**src/rtl/mux_rr_arbiter.sv**
```systemverilog
// Round-robin arbiter that owns the select of a shared MUX_WIDTH-input mux.
// One owner at a time; a hold limit forces rotation while others are waiting.
module mux_rr_arbiter #(
  parameter int MUX_WIDTH = 16,
  parameter int MAX_HOLD  = 4
) (
  input  logic                         clk,
  input  logic                         reset,
  input  logic [MUX_WIDTH-1:0]         req,
  input  logic                         done,
  output logic [MUX_WIDTH-1:0]         grant,
  output logic [$clog2(MUX_WIDTH)-1:0] sel,
  output logic                         valid
);

  localparam int SW = $clog2(MUX_WIDTH);
  localparam int HW = (MAX_HOLD > 1) ? $clog2(MAX_HOLD) : 1;
  localparam logic [HW-1:0] HOLD_LAST = HW'(MAX_HOLD - 1);

  typedef enum logic {IDLE = 1'b0, BUSY = 1'b1} state_t;

  state_t               state_reg;
  logic [MUX_WIDTH-1:0] grant_reg;
  logic [SW-1:0]        sel_reg;
  logic [SW-1:0]        owner_reg;
  logic [SW-1:0]        ptr_reg;
  logic [HW-1:0]        hold_reg;

  logic [MUX_WIDTH-1:0] other_req;
  logic [MUX_WIDTH-1:0] cand_onehot;
  logic                 others_pending;
  logic                 rel_now;
  logic [SW-1:0]        start_next;
  logic                 cand_found;
  logic [SW-1:0]        cand_idx;

  genvar gi;
  generate
    for (gi = 0; gi < MUX_WIDTH; gi++) begin : g_bits
      assign other_req[gi]   = req[gi] && (owner_reg != SW'(gi));
      assign cand_onehot[gi] = (cand_idx == SW'(gi));
    end
  endgenerate

  assign others_pending = |other_req;
  assign rel_now = (state_reg == BUSY) &&
                   (done || !req[owner_reg] || ((hold_reg == HOLD_LAST) && others_pending));
  // The releasing owner goes to the back of the line.
  assign start_next = rel_now ? (owner_reg + SW'(1)) : ptr_reg;

  // Walk offsets from the far end down so the nearest requester wins.
  always_comb begin : scan_p
    logic [SW-1:0] idx;
    idx        = '0;
    cand_found = 1'b0;
    cand_idx   = '0;
    for (int k = MUX_WIDTH - 1; k >= 0; k--) begin
      idx = start_next + SW'(k);
      if (req[idx]) begin
        cand_found = 1'b1;
        cand_idx   = idx;
      end
    end
  end

  always_ff @(posedge clk) begin
    if (reset) begin
      state_reg <= IDLE;
      grant_reg <= '0;
      sel_reg   <= '0;
      owner_reg <= '0;
      ptr_reg   <= '0;
      hold_reg  <= '0;
    end else if (state_reg == IDLE || rel_now) begin
      if (rel_now) begin
        ptr_reg <= start_next;
      end
      hold_reg <= '0;
      if (cand_found) begin
        state_reg <= BUSY;
        owner_reg <= cand_idx;
        sel_reg   <= cand_idx;
        grant_reg <= cand_onehot;
      end else begin
        state_reg <= IDLE;
        grant_reg <= '0;
      end
    end else if (hold_reg != HOLD_LAST) begin
      hold_reg <= hold_reg + HW'(1);
    end
  end

  assign grant = grant_reg;
  assign sel   = sel_reg;
  assign valid = (state_reg == BUSY);

endmodule

```
**config.mk**
```make
export PLATFORM = asap7
export DESIGN_NAME = mux_rr_arbiter
export DESIGN_NICKNAME = d
export VERILOG_FILES = /design/src/rtl/mux_rr_arbiter.sv
export SDC_FILE = /design/constraint.sdc
export NUM_CORES = 1
export LEC_CHECK = 0
export ABC_AREA = 1
export BUFFER_PORTS_ARGS = -buffer_cell BUFx2_ASAP7_75t_R
export CAP_MARGIN = 40
export CORE_MARGIN = 1
export CORE_UTILIZATION = 55
export CORNER = BC
export DETAILED_ROUTE_END_ITERATION = 12
export PLACE_DENSITY = 0.76
export SLEW_MARGIN = 20
export SYNTH_ARGS = -nofsm -noshare
export SYNTH_HDL_FRONTEND = slang
export SYNTH_SLANG_ARGS = --single-unit
export TNS_END_PERCENT = 5
```
**constraint.sdc**
```tcl
# times in ps, capacitances in fF
create_clock -name clk -period 630 [get_ports clk]
set_input_delay 94.5 -clock clk [delete_from_list [all_inputs] [get_ports clk]]
set_output_delay 94.5 -clock clk [all_outputs]
set_load 5 [all_outputs]
```
==> out/metrics.yaml, run 1 <==
layout:
  area_growth_pct: 4.13
  largest_reg_flops: 16
  mostFrequentLayoutCells: "OAI21x1, NAND2x1, INVx1"
  finalNonFillerCells: 815
  final_common_cell: "OAI21x1"
  nFillCells: 760
  drive_above_1_share_pct: 20.5
  insertedDiodeCount: 0
  nets: 751
synthesis:
  synth_area_sq_um: 72.7
  ys.flop_type: "DFFHQNx1"
  synth_cell_types: 27
  synthCells: 713
  yosysWarnings: 1
  synth.avg_cell_area_sq_um: 0.102
  async_flop_share_pct: 0
  ys_seq_area_share_pct: 10.8
  synth_nets: 732
  ys_ff_latch: 27
job:
  max_cap_viol_count: 0
floorplan:
  fp-row-count: 42
  ios: 40
  start_util_pct: 56.0
  core_area_sq_um: 130
  die-area_sq_um: 182
  die_w_microns: 13.5
  fp.dieH_microns: 13.5
worst_setup_path:
  regToRegSetupSlack_ps: 58
  path_buf_inv: 2
  crit_path_frequent_cell: "OAI21x1"
  r2r_cells: 28
  path_delay_family: "compound AO/OA/AOI/OAI gates"
  cp.arrival_ps: 602
  slowest_delay_ps: 73
  cp-start-kind: "register"
  required_ps: 660
  end_kind: "register"
  crit_path_max_fanout: 14
  r2r_start: "owner_reg[1]"
  slowest_stage: "DFFHQNx1"
  worstSetupPathType: "register to register"
  reg2reg_to: "grant[0]"
route:
  drtIter0Drc: 69
  wl_per_cell_microns: 1.92
  vias: 5746
  vias_per_cell: 7.05
  drtPass1Iterations: 3
  antenna_violating_nets_post_route: 0
  drc: 0
  routed_wl_mm: 1.57
clock_tree:
  cts_tree: "done"
  h-tree-depth: 1
  cts_max_path_buffers: 2
  postCtsSetupRepairBufs: 0
  numCtsBuffers: 3
  clock-sinks: 27
  hold_buffers: 0
  clk_latency_ps: 40
  cts_root_buffer: "BUFx4"
  clkTransAtPathRegs_ps: 22
  cts_resized: 0
sta:
  period_minus_slack_ps: 572
  rsz0062_at_grt: "false"
  skew_ps: 1.75
  post-route-period-util_pct: 90.7
  hold_viol: 0
  setup-violations-final: 0
  slew_headroom_pct: 67.1
  tightest_slew_ps: 105
  finalSetupTns_ps: 0
  final-max-slew-violation-count: 0
  max_freq_mhz: 1750
grt:
  grt_pass1_vias: 5453
  globalRouteTotalUtil_pct: 10.8
  grt-ovfl-total: 0
  grt_pass1_wl_mm: 2.57
  grt_max_degree: 19
placement:
  portBuffers: 39
  dp_cells: 811
  place_hpwl_mm: 1.35
  gp_congestion: 0.599
outcome:
  status: "complete, no violations"
worst_hold_path:
  min_to: "grant[14]"
  min_path_cells: 3
  hold_path.class: "register to register"
  hold_start: "grant[14]"
[synthesized netlist by cell type (all sizes together), types with 8 or more instances]
cell    count  area, sq um
AO21       40         3.54
AND2       24         2.10
NOR2       85         7.96
NAND3       8         1.28
OA21       25         2.55
INV       120         5.53
AOI21      82         9.56
NAND2     126         11.7
OAI21     120         14.0
DFFHQN     27         7.87
BUF        33         3.37
XOR2       15         2.42
[worst max path at each step]
stage            startpoint            to  cells after the start
6_report       owner_reg[1]      grant[0]                     28
5_1_grt        owner_reg[1]      grant[4]                     28
4_1_cts        owner_reg[1]      grant[0]                     27
3_5_place_dp         req[0]      grant[9]                     29
3_3_place_gp         req[0]     grant[15]                     29
2_1_floorplan        req[8]  owner_reg[0]                     25
[logic make-up (layout without fill, tap and decap cells)]
group / Yosys count / count (layout) / synth area share [%]
AOI/OAI and AO/OA: 268 / 268 / 41.0
xor gates and xnor gates: 15 / 15 / 3.33
buffers and inverters: 153 / 171 / 12.2
DFF: 27 / 27 / 10.8
and+or+nand+nor: 250 / 250 / 32.6
[per-stage QoR]
| step | hold WS [ps] | setup slack [ps] | area (sq um) | util (%) |
|---|---|---|---|---|
| 2_1_floorplan | 45.5 | 109 | 72.7 | - |
| 3_3_place_gp | 45.9 | 47.3 | 75.3 | 58.0 |
| 3_5_place_dp | 46.7 | 41.9 | 75.3 | 58.0 |
| 4_1_cts | 47.0 | 61.2 | 75.7 | 58.3 |
| 5_1_grt | 48.8 | 34.0 | 75.7 | 58.3 |
| 6_report | 47.1 | 58.5 | 75.7 | 58.3 |
[per-layer routing]
metal	vias to the layer above	GRT usage, %	routed length [microns]	share of wire, %
M7	-	0	0	0
M6	0	0	0	0
M5	0	1.80	42	2.7
M4	48	1.15	131	8.4
M3	324	24.3	834	53
M2	3068	24.2	557	36
M1	2306	-	-	-
[cell type report]
type | count | area (sq um) | share of cell area, %
multi-input cells | 533 | 55.9 | 73.9
clock buffers | 4 | 0.379 | 0.501
well taps | 84 | 2.45 | 3.24
flip-flops and latches | 27 | 7.87 | 10.4
repair buffers | 47 | 3.54 | 4.68
inverters | 120 | 5.53 | 7.30
[worst reg2reg max path, delay by kind of cell, from the launching register on]
family                    cells  stage delay [ps]
xor gates and xnor gates      1               52
buffers and inverters         2               45
and+or+nand+nor              11              194
AOI/OAI and AO/OA            14              198
DFF                           1               73
Power of run 1 is not shown: default switching activity piles up to over one toggle a cycle in this logic, so the estimate is an artifact.
==> inputs of run 2 (changes only) <==
Settings changed: GPL_TIMING_DRIVEN from default to 0.
==> run 2 against run 1 <==
  * Sequential cell count stayed put
  * Cell area is 2.6% higher
  * Critical path depth is 2 higher
  * Via count is 0.33% lower
  * Worst hold slack worse by 0.64 ps
  * Count of clock-buffer cells in the layout stayed put
  * Global-route usage is 0.31 points lower
  * Fmax is 7.6% higher
  * Non-clock buffer count is 15 higher
  * Routed wire length is 2.6% lower
  * Register-to-register slack better by 40 ps
  * Setup slack better by 40 ps
  * Highest routed layer unchanged
==> out/metrics.yaml, run 2 (synthesis gave the netlist of run 1 again) <==
outcome:
  status: "complete, no violations"
floorplan:
  core_area_sq_um: 130
  fp-row-count: 42
  die_w_microns: 13.5
  die-area_sq_um: 182
  start_util_pct: 56.0
  fp.dieH_microns: 13.5
  ios: 40
layout:
  final_common_cell: "OAI21x1"
  drive_above_1_share_pct: 22.1
  area_growth_pct: 6.80
  insertedDiodeCount: 0
  largest_reg_flops: 16
  nets: 766
  mostFrequentLayoutCells: "OAI21x1, NAND2x1, INVx1"
route:
  wl_per_cell_microns: 1.84
  drtPass1Iterations: 3
  routed_wl_mm: 1.52
  vias: 5727
  vias_per_cell: 6.90
  drtIter0Drc: 57
  drc: 0
  antenna_violating_nets_post_route: 0
sta:
  slew_headroom_pct: 77.3
  hold_viol: 0
  skew_ps: 3.94
  max_freq_mhz: 1880
  setup-violations-final: 0
  rsz0062_at_grt: "false"
  tightest_slew_ps: 72.6
  post-route-period-util_pct: 84.3
  final-max-slew-violation-count: 0
  finalSetupTns_ps: 0
  period_minus_slack_ps: 531
worst_hold_path:
  hold_path.class: "register to register"
grt:
  grt_pass1_wl_mm: 2.50
  grt_max_degree: 15
  grt_pass1_vias: 5267
  globalRouteTotalUtil_pct: 10.5
  grt-ovfl-total: 0
worst_setup_path:
  required_ps: 661
  cp-start-kind: "register"
  slowest_delay_ps: 43
  slowest_stage: "XOR2x2"
  crit_path_max_fanout: 10
  crit_path_frequent_cell: "OAI21x1"
  cp.arrival_ps: 563
  end_kind: "register"
  worstSetupPathType: "register to register"
placement:
  portBuffers: 29
  place_hpwl_mm: 1.32
  gp_congestion: 0.596
clock_tree:
  cts_root_buffer: "BUFx4"
  clock-sinks: 27
  numCtsBuffers: 3
  clkTransAtPathRegs_ps: 21
  h-tree-depth: 1
  cts_resized: 0
  postCtsSetupRepairBufs: 0
  cts_tree: "done"
  cts_max_path_buffers: 2
  clk_latency_ps: 42
  hold_buffers: 0
job:
  max_cap_viol_count: 0
-- run 2: through the flow --
step	cell area, sq um	cells	util (%)	hold slack [ps]	worst slack [ps]
after floorplan	72.7	713	-	45.5	109
after global placement	77.2	826	59.5	46.0	63.1
after detailed placement	77.2	826	59.5	46.5	59.5
after CTS	77.6	830	59.8	46.8	104
after global routing	77.6	830	59.8	49.1	75.7
final	77.6	830	59.8	46.4	98.7
-- run 2: worst paths after layout --
path | startpoint | end | slack, ps | cells past startpoint
max | owner_reg[1] | grant[14] | 99 | 30
min reg2reg | grant[9] | grant[9] | 46 | 3
max reg2reg | owner_reg[1] | grant[14] | 99 | 30
min | grant[9] | grant[9] | 46 | 3
-- run 2: cell type report --
class / instances / area (sq um)
flip-flops and latches: 27 / 7.87
inverters: 120 / 5.53
plain buffers: 33 / 3.37
clock buffers: 4 / 0.379
repair buffers: 29 / 2.11
fillers: 760 / 52.2
multi-input cells: 533 / 55.9
well taps: 84 / 2.45
-- run 2: layer usage --
metal | global-route usage (%) | vias to the layer above | routed length (microns)
M1 | - | 2336 | -
M2 | 23.9 | 3057 | 556
M3 | 23.3 | 294 | 814
M4 | 0.773 | 40 | 106
M5 | 2.01 | 0 | 47
M6 | 0 | 0 | 0
M7 | 0 | - | 0
-- run 2: worst max-delay path: cells and delay by family, from the launching register on --
| kind | cells | cell delay, ps |
|---|---|---|
| DFF | 1 | 41 |
| buffers and inverters | 6 | 77 |
| AOI/OAI and AO/OA | 13 | 185 |
| and+or+nand+nor | 10 | 162 |
| xor gates and xnor gates | 1 | 43 |
Power of run 2 is left out for the same reason.
==> inputs of run 3 (changes only) <==
Clock period 630 ps to 526 ps, I/O delays scaled along.
==> run 3 against run 2 <==
  * Die area did not move
  * Largest cell class unchanged
  * Critical path type unchanged
  * Utilization rose by 2.2 points
  * First-iteration DRC count rose by 16%
  * Via count rose by 2.0%
  * Sequential share of layout area fell by 0.35 points
  * Global-route usage did not move
  * Worst hold slack barely moved
  * Cell area rose by 3.6%
  * Clock skew fell by 0.33 ps
  * Critical path depth did not move
  * Register-to-register slack got worse by 85 ps
==> out/metrics.yaml, run 3 (synthesis gave the netlist of run 1 again) <==
outcome:
  status: "complete, no violations"
layout:
  area_growth_pct: 10.7
  final_common_cell: "OAI21x1"
  mostFrequentLayoutCells: "OAI21x1, NAND2x1, INVx1"
  finish.utilization_pct: 61.9
  drive_above_1_share_pct: 25.9
  insertedDiodeCount: 0
  nets: 789
  largest_reg_flops: 16
  finalNonFillerCells: 853
clock_tree:
  cts_tree: "done"
  numCtsBuffers: 3
  clkTransAtPathRegs_ps: 21
  clk_latency_ps: 42
  cts_max_path_buffers: 2
  cts_root_buffer: "BUFx4"
  h-tree-depth: 1
  clock-sinks: 27
route:
  drtPass1Iterations: 4
  antenna_violating_nets_post_route: 0
  vias: 5844
  routed_wl_mm: 1.57
  drc: 0
  wl_per_cell_microns: 1.84
  vias_per_cell: 6.85
  drtIter0Drc: 66
floorplan:
  fp-row-count: 42
  die-area_sq_um: 182
  die_w_microns: 13.5
  fp.dieH_microns: 13.5
  core_area_sq_um: 130
  ios: 40
  start_util_pct: 56.0
placement:
  gp_congestion: 0.596
  dp_cells: 826
  portBuffers: 29
  place_hpwl_mm: 1.32
sta:
  rsz0062_at_grt: "true"
  max_freq_mhz: 1950
  post-route-period-util_pct: 97.4
  setup-violations-final: 0
  hold_slack_ps: 46.4
  skew_ps: 3.61
  hold_viol: 0
  slew_headroom_pct: 77.2
  tightest_slew_ps: 73.0
  final-max-slew-violation-count: 0
  period_minus_slack_ps: 512
grt:
  busiest_layer: "M2"
  grt_pass1_wl_mm: 2.50
  grt.m3_usage_pct: 23.3
  m2_usage_pct: 23.9
  gr-usage-m4_pct: 0.773
  grt_max_degree: 15
  grt-ovfl-total: 0
  grt_pass1_vias: 5267
  globalRouteTotalUtil_pct: 10.5
worst_setup_path:
  crit_path_frequent_cell: "OAI21x1"
  cp-start-kind: "register"
  end_kind: "register"
  worstSetupPathType: "register to register"
  slowest_delay_ps: 41
  required_ps: 558
  r2r_cells: 30
  crit_path_max_fanout: 10
  cp.arrival_ps: 545
  slowest_stage: "DFFHQNx1"
worst_hold_path:
  hold_path.class: "register to register"
  min_path_cells: 3
job:
  max_cap_viol_count: 0
-- run 3: cell count changes in the layout (fill, tap and decap cells not counted) --
cell     change
INVx1        -4
NAND2x1      -1
NOR2x2       +6
NOR2x1       -6
BUFx2        -2
NAND2x2      +2
INVx2        +4
BUFx4f       +2
BUFx3       +19
BUFx6f       +3
-- run 3: cell type report --
| type | count | area, sq um |
|---|---|---|
| Buffer | 33 | 3.63 |
| Clock buffer | 4 | 0.379 |
| Fill cell | 745 | 49.4 |
| Inverter | 120 | 5.58 |
| Multi-Input combinational cell | 534 | 56.5 |
| Sequential cell | 27 | 7.87 |
| Tap cell | 84 | 2.45 |
| Timing Repair Buffer | 51 | 4.04 |
-- run 3: repair_timing --
item,in CTS,in global routing
hold buffers,0,0
endpoints found under the setup margin,0,20
setup buffers,0,22
gates resized for setup,0,22
-- run 3: critical path: cells and delay by family (launching register included) --
kind,cells,cell delay [ps]
AO/OA/AOI/OAI,15,197
flip-flops,1,41
AND/OR/NAND/NOR,8,112
XOR/XNOR,1,36
buffers and inverters,6,103
-- run 3: routing by layer --
layer,wire length (microns),vias up
M1,-,2383
M3,845,305
M4,119,40
M7,0,-
M5,47,0
M6,0,0
M2,560,3116
-- run 3: final timing paths --
path / from / to / slack [ps]
setup / recovery: owner_reg[0] / grant[10] / 14
hold / removal: grant[9] / grant[9] / 46
hold reg to reg: grant[9] / grant[9] / 46
setup reg to reg: owner_reg[0] / grant[10] / 14
-- run 3: per-stage QoR --
| stage | TNS [ps] | worst slack, ps | cell area [sq um] |
|---|---|---|---|
| floorplan | 0 | 20.9 | 72.7 |
| finish | 0 | 13.7 | 80.4 |
| global route | -28.9 | -4.57 | 80.4 |
| detailed placement | -506 | -28.9 | 77.2 |
| global placement | -412 | -25.3 | 77.2 |
| CTS | 0 | 0.0694 | 77.6 |
Power of run 3 is left out for the same reason.
